## src/rtl/fetch_unit_if.sv

```systemverilog
// ---------------------------------------------------------------------------
// fetch_unit_if
// Instruction-memory request/response bus between the fetch unit (master)
// and the instruction memory (slave). At most one request is outstanding.
//
// Signals
//   o_imem_req    master->slave  request valid
//   o_imem_addr   master->slave  request byte address (current PC)
//   i_imem_gnt    slave->master  memory accepts the request this cycle
//   i_imem_rvalid slave->master  read data valid
//   i_imem_rdata  slave->master  instruction word
// ---------------------------------------------------------------------------
interface fetch_unit_if;
    logic        o_imem_req;
    logic [31:0] o_imem_addr;
    logic        i_imem_gnt;
    logic        i_imem_rvalid;
    logic [31:0] i_imem_rdata;

    modport master (
        output o_imem_req,
        output o_imem_addr,
        input  i_imem_gnt,
        input  i_imem_rvalid,
        input  i_imem_rdata
    );

    modport slave (
        input  o_imem_req,
        input  o_imem_addr,
        output i_imem_gnt,
        output i_imem_rvalid,
        output i_imem_rdata
    );
endinterface

```

## src/rtl/fetch_unit.sv

```systemverilog
// ---------------------------------------------------------------------------
// fetch_unit
// Fetches one instruction at a time from instruction memory, presents it to
// decode with a valid/ready handshake and computes the next PC from the
// control-flow select sampled when decode accepts the instruction.
// A misaligned next PC raises a sticky flag and stops fetching until reset.
//
// Ports
//   i_clk          clock, all state changes on the rising edge
//   i_rst_n        asynchronous active-low reset
//   imem           instruction-memory bus (fetch_unit_if.master)
//   o_instr        captured instruction (NOP_INSTR until the first capture)
//   o_pc           PC of o_instr
//   o_instr_valid  o_instr/o_pc valid
//   i_instr_ready  decode consumes the instruction this cycle
//   i_pc_sel       next-PC select: 00 PC+4, 01 branch, 10 JAL, 11 JALR
//   i_br_target    target for select 01 and 10
//   i_jalr_target  target for select 11 (bit 0 cleared)
//   o_misalign     sticky misaligned-next-PC flag
//   o_fetch_count  number of accepted instructions (wraps)
// ---------------------------------------------------------------------------
module fetch_unit #(
    parameter logic [31:0] RESET_PC  = 32'h0000_0000,
    parameter logic [31:0] NOP_INSTR = 32'h0000_0013
) (
    input  logic               i_clk,
    input  logic               i_rst_n,
    fetch_unit_if.master       imem,
    output logic [31:0]        o_instr,
    output logic [31:0]        o_pc,
    output logic               o_instr_valid,
    input  logic               i_instr_ready,
    input  logic [1:0]         i_pc_sel,
    input  logic [31:0]        i_br_target,
    input  logic [31:0]        i_jalr_target,
    output logic               o_misalign,
    output logic [31:0]        o_fetch_count
);

    typedef enum logic [2:0] {
        IDLE,
        FETCH,
        WAIT,
        VALID,
        HALT
    } state_t;

    state_t      state;
    logic [31:0] pc;
    logic [31:0] fetch_count;
    logic        req;
    logic [31:0] next_pc;

    // Next PC candidate; only consumed on accept.
    // NOTE: every always_comb output gets a default first so no path leaves it unassigned (no latch).
    always_comb begin
        next_pc = pc + 32'd4;
        case (i_pc_sel)
            2'b01,
            2'b10:   next_pc = i_br_target;
            2'b11:   next_pc = i_jalr_target & ~32'd1;
            default: next_pc = pc + 32'd4;
        endcase
    end

    // Single state machine; request and valid are registered alongside the
    // state so no handshake input reaches an output combinationally.
    // NOTE: sequential state uses non-blocking assignments so every register samples pre-edge values.
    always_ff @(posedge i_clk or negedge i_rst_n) begin
        if (!i_rst_n) begin
            state         <= IDLE;
            pc            <= RESET_PC;
            o_instr       <= NOP_INSTR;
            o_pc          <= RESET_PC;
            req           <= 1'b0;
            o_instr_valid <= 1'b0;
            o_misalign    <= 1'b0;
            fetch_count   <= 32'd0;
        end else begin
            case (state)
                IDLE: begin
                    state <= FETCH;
                    req   <= 1'b1;
                end
                FETCH: begin
                    // Address is the PC register itself, so it holds while gnt is low.
                    if (imem.i_imem_gnt) begin
                        state <= WAIT;
                        req   <= 1'b0;
                    end
                end
                WAIT: begin
                    if (imem.i_imem_rvalid) begin
                        o_instr       <= imem.i_imem_rdata;
                        o_pc          <= pc;
                        o_instr_valid <= 1'b1;
                        state         <= VALID;
                    end
                end
                VALID: begin
                    if (i_instr_ready) begin
                        fetch_count   <= fetch_count + 32'd1;
                        o_instr_valid <= 1'b0;
                        if (next_pc[1:0] != 2'b00) begin
                            // PC stays put so it still points at the faulting flow.
                            o_misalign <= 1'b1;
                            state      <= HALT;
                        end else begin
                            pc    <= next_pc;
                            req   <= 1'b1;
                            state <= FETCH;
                        end
                    end
                end
                HALT: begin
                    req           <= 1'b0;
                    o_instr_valid <= 1'b0;
                end
                default: begin
                    state         <= IDLE;
                    req           <= 1'b0;
                    o_instr_valid <= 1'b0;
                end
            endcase
        end
    end

    assign imem.o_imem_req  = req;
    assign imem.o_imem_addr = pc;
    assign o_fetch_count    = fetch_count;

endmodule

```

## src/flat_wrapper.sv

```systemverilog
// flat-port wrapper written by rule: the top's interface ports become plain ports
module fetch_unit_flat 
#(
    parameter logic [31:0] RESET_PC  = 32'h0000_0000,
    parameter logic [31:0] NOP_INSTR = 32'h0000_0013
)
  (i_clk, i_rst_n, o_instr, o_pc, o_instr_valid, i_instr_ready, i_pc_sel, i_br_target, i_jalr_target, o_misalign, o_fetch_count, imem_o_imem_req, imem_o_imem_addr, imem_i_imem_gnt, imem_i_imem_rvalid, imem_i_imem_rdata);
  fetch_unit_if imem_i ();
  input  logic i_clk;
  input  logic i_rst_n;
  output logic [31:0] o_instr;
  output logic [31:0] o_pc;
  output logic o_instr_valid;
  input  logic i_instr_ready;
  input  logic [1:0] i_pc_sel;
  input  logic [31:0] i_br_target;
  input  logic [31:0] i_jalr_target;
  output logic o_misalign;
  output logic [31:0] o_fetch_count;
  output wire logic [$bits(imem_i.o_imem_req)-1:0] imem_o_imem_req;
  output wire logic [$bits(imem_i.o_imem_addr)-1:0] imem_o_imem_addr;
  input wire logic [$bits(imem_i.i_imem_gnt)-1:0] imem_i_imem_gnt;
  input wire logic [$bits(imem_i.i_imem_rvalid)-1:0] imem_i_imem_rvalid;
  input wire logic [$bits(imem_i.i_imem_rdata)-1:0] imem_i_imem_rdata;
  assign imem_o_imem_req = imem_i.o_imem_req;
  assign imem_o_imem_addr = imem_i.o_imem_addr;
  assign imem_i.i_imem_gnt = imem_i_imem_gnt;
  assign imem_i.i_imem_rvalid = imem_i_imem_rvalid;
  assign imem_i.i_imem_rdata = imem_i_imem_rdata;
  fetch_unit #(.RESET_PC(RESET_PC), .NOP_INSTR(NOP_INSTR)) u_core (.i_clk(i_clk), .i_rst_n(i_rst_n), .imem(imem_i), .o_instr(o_instr), .o_pc(o_pc), .o_instr_valid(o_instr_valid), .i_instr_ready(i_instr_ready), .i_pc_sel(i_pc_sel), .i_br_target(i_br_target), .i_jalr_target(i_jalr_target), .o_misalign(o_misalign), .o_fetch_count(o_fetch_count));
endmodule
```

## config.mk

```make
export PLATFORM = asap7
export DESIGN_NAME = fetch_unit_flat
export DESIGN_NICKNAME = d
export VERILOG_FILES = /design/src/rtl/fetch_unit_if.sv /design/src/rtl/fetch_unit.sv /design/src/flat_wrapper.sv
export SDC_FILE = /design/constraint.sdc
export NUM_CORES = 1
export LEC_CHECK = 0
export BUFFER_PORTS_ARGS = -buffer_cell BUFx4_ASAP7_75t_R
export CAP_MARGIN = 20
export CORE_ASPECT_RATIO = 1.25
export CORE_MARGIN = 1
export CORE_UTILIZATION = 54
export CORNER = TC
export DETAILED_ROUTE_END_ITERATION = 10
export GPL_ROUTABILITY_DRIVEN = 0
export PLACE_DENSITY = 0.82
export RECOVER_POWER = 25
export REMOVE_ABC_BUFFERS = 1
export SLEW_MARGIN = 20
export SYNTH_ARGS = -nofsm -noshare
export SYNTH_HDL_FRONTEND = slang
export SYNTH_SLANG_ARGS = --single-unit
```

## constraint.sdc

```tcl
# times in ps, capacitances in fF
create_clock -name i_clk -period 360 [get_ports i_clk]
set_input_delay 36 -clock i_clk [delete_from_list [all_inputs] [get_ports i_clk]]
set_output_delay 36 -clock i_clk [all_outputs]
set_load 0.5 [all_outputs]
```

==> results.py, run 1 <==
metrics = {
    "status": {
        "status": "complete, but fails checks",
        "violations": "slew limit",
    },
    "setup_path": {
        "reg2reg_depth": 6,
        "crit_top_cell": "OR5x1",
        "reg2reg_slack_ps": 32,
        "cp_cell_sequence": "OR2x2 -> OR5x1 -> OR5x1 -> BUFx3 -> OR4x1 -> XNOR2x2",
        "crit_required_ps": 422,
        "cp-end-kind": "register",
        "path_class": "reg -> reg",
        "cp_top_family": "simple AND/OR/NAND/NOR gates",
        "worst_setup_path_start_kind": "register",
        "cp-startpoint": "u_core.o_fetch_count[1]",
        "cp.depth": 6,
        "worstReg2RegEnd": "u_core.o_fetch_count[20]",
        "timing.rr.start": "u_core.o_fetch_count[1]",
        "endpoint": "u_core.o_fetch_count[20]",
        "arrival_ps": 390,
        "crit_buf_inv": 1,
        "critPathMaxFanout": 18,
        "slowest_stage": "DFFASRHQNx1",
        "worst_path_largest_cell_delay_ps": 64,
    },
    "timing": {
        "finClkSkew_ps": 5.97,
        "final.setup.tns_ps": 0,
        "tightest_slew_ps": 342,
        "hold_slack_ps": 3.40,
        "layout_min_cycle_time_ps": 328,
        "timing.fmax_ghz": 3.05,
        "period_share_pct": 91.0,
        "rsz0062_at_grt": "false",
        "maxSlewViolCount": 71,
        "hold_viol_final": 0,
        "final-setup-viol-count": 0,
        "relSlewSlack_pct": -6.99,
    },
    "global_route": {
        "busiest_layer": "M2",
        "grt_first_pass_wirelength_microns": 4080,
        "use_m3_pct": 24.6,
        "grt_pass1_vias": 8376,
        "grtUsagem4_pct": 4.64,
        "grt_use_m2_pct": 25.2,
        "overflow": 0,
        "grt_start_max_net_pins": 78,
        "grt_usage_pct": 11.8,
    },
    "synthesis": {
        "syn_inst": 800,
        "yosysTopAreaCell": "DFFASRHQNx1",
        "netlist_area_sq_um": 110,
        "synth.avg_cell_area_sq_um": 0.138,
        "ys_warn_count": 1,
        "synth-seq-area-share_pct": 46.0,
        "yosysMostFrequentCell": "INVx1",
        "synthArstFlopShare_pct": 100,
        "synth-seq-cells": 134,
        "yosys.area.top_type_share_pct": 46.0,
        "ys.flop_type": "DFFASRHQNx1",
        "synth_area_leaders": "DFFASRHQNx1 46%, AO21x1 7.8%, AND2x2 5.7%",
        "synth_common_cells": "139 x INVx1, 134 x DFFASRHQNx1, 99 x AO21x1",
        "yosys.cell_types.count": 31,
    },
    "routing": {
        "via_count": 9025,
        "drt_iter0_drc": 230,
        "drc": 0,
        "wl_per_cell_microns": 1.89,
        "dr.pass1.iters": 4,
        "wl_microns": 2570,
        "via_per_inst": 6.65,
        "ant_nets": 0,
    },
    "clocking": {
        "clkSinkCount": 134,
        "cts_resized": 0,
        "cts_setup_buffers": 0,
        "cts_buffers": 17,
        "clkTransAtPathRegs_ps": 16,
        "cts_tree": "done",
        "clk_latency_ps": 83,
        "htreeDepth": 4,
        "clockBufferDepth": 2,
        "root_buffer": "BUFx4",
    },
    "floorplan": {
        "io_pins": 234,
        "dieWidth_microns": 14.8,
        "initial_utilization_pct": 55.3,
        "rows": 58,
        "core_sq_um": 200,
        "fp.dieH_microns": 18.0,
        "die-area_sq_um": 266,
    },
    "placement": {
        "dp.cells": 1265,
        "portBuffers": 232,
        "hpwlAfterDp_microns": 1890,
    },
    "layout": {
        "areaGrowthSynthToFinish_pct": 38.0,
        "antenna_cells": 0,
        "finalNetCount": 1334,
        "drive_above_1_share_pct": 41.4,
        "fillers": 971,
        "finalNonFillerCells": 1358,
    },
    "power": {
        "leakage_uw": 0.116,
        "irDropWorstVdd_uv": 4250,
        "p_per_area_mw_per_mm2": 14300,
        "p_total_uw": 2170,
    },
    "min_path": {
        "min_path_cells": 3,
        "hold_class": "in -> reg",
    },
    "job": {
        "drv_cap": 0,
    },
}
[logic make-up (layout without fill, tap and decap cells)]
kind of cell,Yosys count,after routing,synth area share [%]
AOI/OAI and AO/OA,225,225,22.1
buffers and inverters,189,498,9.07
and+or+nand+nor,224,224,18.8
adders and majority gates,1,1,0.119
DFF,134,134,46.0
xor gates and xnor gates,26,26,3.85
other,1,134,0.0396
[stage by stage]
step | setup slack (ps) | util, % | cell area (sq um)
3_5_place_dp | 36.9 | 71.5 | 143
3_3_place_gp | 38.5 | 71.5 | 143
5_1_grt | 26.8 | 76.3 | 152
6_report | 32.3 | 76.3 | 152
4_1_cts | 34.9 | 76.2 | 152
2_1_floorplan | -168 | - | 112
[report_power, final]
part / internal (uW) / total [uW] / switching (uW)
logic: 554 / 940 / 386
clock network: 263 / 447 / 184
registers: 669 / 786 / 117
total: 1490 / 2170 / 687
[timing repair]
item / 4_1_cts / 5_1_grt
endpoints found under the hold margin: 117 / 4
hold buffers: 59 / 4
endpoints found under the setup margin: 0 / 0
[worst register-to-register path, stage delays in order (launching register included)]
cell and delay [ps]:
DFFASRHQNx1 64, OR2x2 29, OR5x1 50, OR5x1 48, BUFx3 33, OR4x1 52, XNOR2x2 31
[per-layer routing]
layer	vias to the layer above	wire (microns)	part of all wire, %
M7	-	0	0
M6	0	0	0
M5	0	113	4.4
M4	133	344	13
M3	640	1290	50
M2	4862	821	32
M1	3390	-	-
[worst min path at each step]
stage | startpoint | end | slack, ps
3_3_place_gp | u_core.o_fetch_count[31] | u_core.o_fetch_count[31] | 66
4_1_cts | i_br_target[26] | u_core.imem.o_imem_addr[26] | 0.3
6_report | i_pc_sel[0] | u_core.imem.o_imem_addr[8] | 3
3_5_place_dp | u_core.o_misalign | u_core.o_misalign | 69
5_1_grt | i_pc_sel[0] | u_core.imem.o_imem_addr[8] | 0.6
2_1_floorplan | i_rst_n | u_core.o_instr[0] | 9
[layout by cell type, fill, tap and decap left out, types with 2 or more instances in the layout]
master / netlist / routed
AO221x1: 4 / 4
BUFx4: 0 / 232
AND2x2: 72 / 72
BUFx6f: 1 / 3
BUFx3: 1 / 29
TIEHIx1: 1 / 134
AO32x1: 3 / 3
INVx1: 139 / 139
OA211x2: 2 / 2
INVx4: 0 / 2
BUFx10: 0 / 22
INVx3: 0 / 2
NAND2x1: 38 / 38
DFFASRHQNx1: 134 / 134
XNOR2x2: 21 / 21
AO22x1: 10 / 10
OR4x1: 39 / 39
OR3x1: 29 / 29
AOI21x1: 11 / 11
NOR3x1: 3 / 3
INVx5: 0 / 3
BUFx2: 47 / 65
AOI22x1: 33 / 33
AND3x1: 5 / 5
OAI21x1: 11 / 11
NOR2x1: 12 / 12
AOI211x1: 4 / 4
AO21x1: 99 / 99
OA22x2: 5 / 5
OR2x2: 11 / 11
OR5x1: 12 / 12
OA21x2: 43 / 43
AND4x1: 3 / 3
XNOR2x1: 5 / 5
[final cells by class]
cell class              count  area (sq um)  share of cell area (%)
clock buffers              22          4.39                    2.88
repair buffers            329          31.5                    20.7
well taps                 116          3.38                    2.22
clock inverters             8         0.744                   0.488
inverters                 139          6.08                    3.99
flip-flops and latches    134          50.8                    33.4
multi-input cells         476          49.5                    32.5
tie cells                 134          5.86                    3.85
[registers in the layout, indices dropped and copies added (netlist names)]
| register | flops |
|---|---|
| u_core.state | 3 |
| u_core.o_instr | 32 |
| u_core.imem.o_imem_req | 1 |
| u_core.o_pc | 32 |
| u_core.o_instr_valid | 1 |
| u_core.o_misalign | 1 |
| u_core.o_fetch_count | 32 |
| u_core.imem.o_imem_addr | 32 |
No activity file was read; power rests on OpenSTA's default activity.
==> run 2: changes to the inputs <==
CORE_UTILIZATION = 41   (was 54)
PLACE_DENSITY = 0.66   (was 0.82)
==> run 2 against run 1 <==
The run still ends with slew limit unresolved. Global-route usage fell by 2.0 points. Highest routed layer unchanged. Register-to-register slack barely moved. First-iteration DRC count fell by 48%. Utilization fell by 18 points.
==> results.py, run 2 (synthesis results as in run 1) <==
metrics = {
    "clocking": {
        "clkTransAtPathRegs_ps": 16,
        "cts_resized": 0,
        "cts_setup_buffers": 0,
        "clk_latency_ps": 88,
        "cts_buffers": 17,
        "clkSinkCount": 134,
        "cts_tree": "done",
        "holdBufCountCts": 68,
        "clockBufferDepth": 2,
        "root_buffer": "BUFx4",
        "htreeDepth": 4,
    },
    "global_route": {
        "overflow": 0,
        "grt_first_pass_wirelength_microns": 4290,
        "grt_start_max_net_pins": 64,
        "grt_usage_pct": 9.82,
        "grt_pass1_vias": 8604,
    },
    "floorplan": {
        "die-area_sq_um": 339,
        "core_sq_um": 265,
        "initial_utilization_pct": 41.7,
        "fp.dieH_microns": 20.3,
        "dieWidth_microns": 16.7,
        "io_pins": 234,
        "rows": 67,
    },
    "routing": {
        "drc": 0,
        "wl_microns": 2700,
        "drt_iter0_drc": 119,
        "dr.pass1.iters": 3,
        "wl_per_cell_microns": 1.92,
        "via_per_inst": 6.37,
        "ant_nets": 0,
        "via_count": 8925,
    },
    "placement": {
        "hpwlAfterDp_microns": 2000,
        "post_dp_cell_area_sq_um": 144,
        "portBuffers": 232,
    },
    "layout": {
        "final_common_cell": "BUFx4",
        "finalNetCount": 1358,
        "layout_common_cells": "232 x BUFx4, 139 x INVx1, 134 x DFFASRHQNx1, 134 x TIEHIx1, 99 x AO21x1",
        "drive_above_1_share_pct": 42.6,
        "finalInstanceArea_sq_um": 155,
        "areaGrowthSynthToFinish_pct": 40.4,
        "antenna_cells": 0,
        "final_util_pct": 58.5,
    },
    "power": {
        "leakage_uw": 0.118,
        "irDropWorstVdd_uv": 4000,
        "p_per_area_mw_per_mm2": 14100,
    },
    "timing": {
        "final-setup-viol-count": 0,
        "rsz0062_at_grt": "false",
        "hold_viol_final": 0,
        "tightest_slew_ps": 320,
        "relSlewSlack_pct": -0.0941,
        "period_share_pct": 91.0,
        "timing.fmax_ghz": 3.05,
        "finClkSkew_ps": 7.25,
        "maxSlewViolCount": 4,
        "layout_min_cycle_time_ps": 328,
    },
    "setup_path": {
        "crit_required_ps": 425,
        "arrival_ps": 393,
        "critPathMaxFanout": 18,
        "path_class": "reg -> reg",
        "cp-end-kind": "register",
        "crit_top_cell": "OR5x1",
        "worst_setup_path_start_kind": "register",
        "worst_path_largest_cell_delay_ps": 64,
        "crit_buf_inv": 1,
        "slowest_stage": "DFFASRHQNx1",
        "cp_top_family": "simple AND/OR/NAND/NOR gates",
        "cp_cell_sequence": "OR2x2 -> OR5x1 -> OR5x1 -> BUFx3 -> OR4x1 -> XNOR2x2",
    },
    "min_path": {
        "hold_class": "in -> reg",
    },
    "status": {
        "status": "complete, but fails checks",
        "violations": "slew limit",
    },
    "job": {
        "drv_cap": 0,
    },
}
## run 2: worst paths after layout
kind	end	slack (ps)	cells past startpoint	startpoint
min in group asynchronous	u_core.o_fetch_count[25]	39	3	i_rst_n
min	u_core.imem.o_imem_addr[20]	4	3	i_br_target[20]
max in group asynchronous	u_core.imem.o_imem_addr[21]	151	4	i_rst_n
max reg2reg	u_core.o_fetch_count[17]	32	6	u_core.o_fetch_count[1]
min reg2reg	u_core.o_fetch_count[31]	65	2	u_core.o_fetch_count[31]
max	u_core.o_fetch_count[17]	32	6	u_core.o_fetch_count[1]
## run 2: layout make-up
type	count	area [sq um]
fillers	1471	110
flip-flops and latches	134	50.8
multi-input cells	476	49.5
repair buffers	353	33.4
inverters	139	6.08
tie cells	134	5.86
clock buffers	21	4.05
well taps	134	3.91
clock inverters	11	1.28
## run 2: through the flow
stage / TNS (ps) / hold WS [ps] / instances / power (uW) / worst slack, ps
after floorplan: -10492 / 9.33 / 883 / 1280 / -168
after global placement: 0 / 65.6 / 1295 / 1740 / 37.3
after detailed placement: 0 / 66.4 / 1295 / 1750 / 36.4
after CTS: 0 / 0.300 / 1395 / 2210 / 33.3
after global routing: 0 / 0.140 / 1402 / 2280 / 25.5
final: 0 / 4.49 / 1402 / 2190 / 32.2
## run 2: routing by layer
layer | global-route usage (%) | vias up | routed length [microns]
M1 | - | 3441 | -
M2 | 20.6 | 4855 | 980
M3 | 20.6 | 512 | 1350
M4 | 4.05 | 117 | 256
M5 | 2.71 | 0 | 104
M6 | 0 | 0 | 0
M7 | 0 | - | 0
## run 2: worst reg2reg max path, stage by stage, from the launching register on
cell         delay, ps
DFFASRHQNx1         64
OR2x2               29
OR5x1               50
OR5x1               48
BUFx3               34
OR4x1               50
XNOR2x2             31
## run 2: power breakdown
| group | total (uW) | internal, uW | switching, uW |
|---|---|---|---|
| clock | 446 | 249 | 198 |
| combinational | 971 | 567 | 403 |
| sequential | 772 | 668 | 103 |
| total | 2190 | 1480 | 704 |
==> run 3: changes to the inputs <==
CELL_PAD_IN_SITES_DETAIL_PLACEMENT = 0   (was not set)
CELL_PAD_IN_SITES_GLOBAL_PLACEMENT = 1   (was not set)
PLACE_DENSITY = 0.8   (was 0.66)
==> run 3 against run 2 <==
The flow now finishes without violations. Sequential power is 0.8% higher. Register-to-register slack lost 3 ps. Flip-flop and latch count is the same. Maximum frequency shrank 0.81%. Largest power group unchanged.
==> results.py, run 3 (synthesis results as in run 1) <==
metrics = {
    "min_path": {
        "hold_class": "in -> reg",
    },
    "timing": {
        "rsz0062_at_grt": "false",
        "maxSlewViolCount": 0,
        "layout_min_cycle_time_ps": 330,
        "tightest_slew_ps": 210,
        "final.setup.tns_ps": 0,
        "finClkSkew_ps": 5.36,
        "relSlewSlack_pct": 34.4,
        "period_share_pct": 91.8,
        "final-setup-viol-count": 0,
        "hold_viol_final": 0,
        "timing.fmax_ghz": 3.03,
    },
    "setup_path": {
        "crit_required_ps": 421,
        "critPathMaxFanout": 15,
        "arrival_ps": 392,
        "worst_setup_path_start_kind": "register",
        "path_class": "reg -> reg",
        "cp-end-kind": "register",
    },
    "global_route": {
        "grt_pass1_vias": 8439,
        "grt_first_pass_wirelength_microns": 4250,
        "grt_usage_pct": 9.69,
        "grt_start_max_net_pins": 64,
        "overflow": 0,
    },
    "floorplan": {
        "fp.dieH_microns": 20.3,
        "rows": 67,
        "io_pins": 234,
        "die-area_sq_um": 339,
        "initial_utilization_pct": 41.7,
        "core_sq_um": 265,
        "dieWidth_microns": 16.7,
    },
    "layout": {
        "finalNonFillerCells": 1387,
        "layout_common_cells": "233 x BUFx4, 139 x INVx1, 134 x DFFASRHQNx1, 134 x TIEHIx1, 99 x AO21x1",
        "areaGrowthSynthToFinish_pct": 39.2,
        "antenna_cells": 0,
        "drive_above_1_share_pct": 41.9,
        "finalNetCount": 1345,
        "final_common_cell": "BUFx4",
    },
    "clocking": {
        "root_buffer": "BUFx4",
        "cts_tree": "done",
        "cts_buffers": 17,
        "clkSinkCount": 134,
        "clockBufferDepth": 2,
        "htreeDepth": 4,
        "cts_resized": 0,
        "clk_latency_ps": 85,
        "clkTransAtPathRegs_ps": 15,
    },
    "routing": {
        "via_per_inst": 6.39,
        "wl_per_cell_microns": 1.94,
        "drc": 0,
        "via_count": 8864,
        "ant_nets": 0,
        "dr.pass1.iters": 4,
        "wl_microns": 2690,
        "drt_iter0_drc": 150,
    },
    "job": {
        "drv_cap": 0,
    },
    "power": {
        "leakage_uw": 0.117,
        "p_total_uw": 2180,
        "irDropWorstVdd_uv": 3830,
        "p_per_area_mw_per_mm2": 14200,
    },
    "status": {
        "status": "finished clean",
    },
    "placement": {
        "portBuffers": 232,
        "hpwlAfterDp_microns": 2000,
        "dp.cells": 1288,
    },
}
[run 3: changes by cell type in the layout (fill, tap and decap cells not counted), moves of 3 or more]
cell / change
INVx5: -4
BUFx8: +3
BUFx2: -4
BUFx3: -8
[run 3: report_power, final]
group	internal [uW]	switching (uW)	leakage, uW
Sequential	669	109	0.0237
Combinational	560	395	0.0857
Clock	268	174	0.00732
[run 3: area by class of cell]
type | count | area (sq um)
Multi-Input combinational cell | 476 | 49.5
Inverter | 139 | 6.08
Clock inverter | 5 | 0.437
Tap cell | 134 | 3.91
Fill cell | 1474 | 111
Clock buffer | 25 | 4.65
Tie cell | 134 | 5.86
Sequential cell | 134 | 50.8
Timing Repair Buffer | 340 | 32.3
[run 3: final timing paths]
check | from | to | cells past startpoint | slack (ps)
max in group asynchronous | i_rst_n | u_core.o_pc[18] | 5 | 240
min in group asynchronous | i_rst_n | u_core.o_instr[1] | 5 | 28
hold reg to reg | u_core.imem.o_imem_addr[30] | u_core.imem.o_imem_addr[30] | 1 | 66
setup / recovery | u_core.imem.o_imem_addr[8] | u_core.imem.o_imem_addr[25] | 5 | 30
hold / removal | i_br_target[27] | u_core.imem.o_imem_addr[27] | 4 | 4
setup reg to reg | u_core.imem.o_imem_addr[8] | u_core.imem.o_imem_addr[25] | 5 | 30
[run 3: metal layers]
layer  routed length [microns]  up-vias  part of all wire, %  GRT usage [%]
M2                        1000     4843                   37           20.9
M6                           0        0                    0              0
M4                         269      118                   10           4.19
M3                        1330      492                   49           19.9
M1                           -     3411                    -              -
M7                           0        -                    0              0
M5                          95        0                  3.5           2.48
[run 3: repair_timing]
action                                 4_1_cts  5_1_grt
hold buffers                                65        4
setup buffers                                0        0
endpoints found under the hold margin       93        4
[run 3: critical path, cell delays in order, from the launching register on]
cell and delay (ps):
DFFASRHQNx1 61, OR4x1 60, OR3x1 77, OR5x1 64, AO21x1 26, AOI22x1 14
[run 3: through the flow]
| step | util (%) | hold slack (ps) | setup WS (ps) | cell area [sq um] |
|---|---|---|---|---|
| after floorplan | - | 9.33 | -168 | 112 |
| after global placement | 54.2 | 59.0 | 32.7 | 144 |
| after detailed placement | 54.2 | 58.9 | 31.7 | 144 |
| after CTS | 57.9 | 0.0571 | 30.4 | 153 |
| after global routing | 58.0 | 0.0431 | 19.4 | 154 |
| final | 58.0 | 4.24 | 29.6 | 154 |
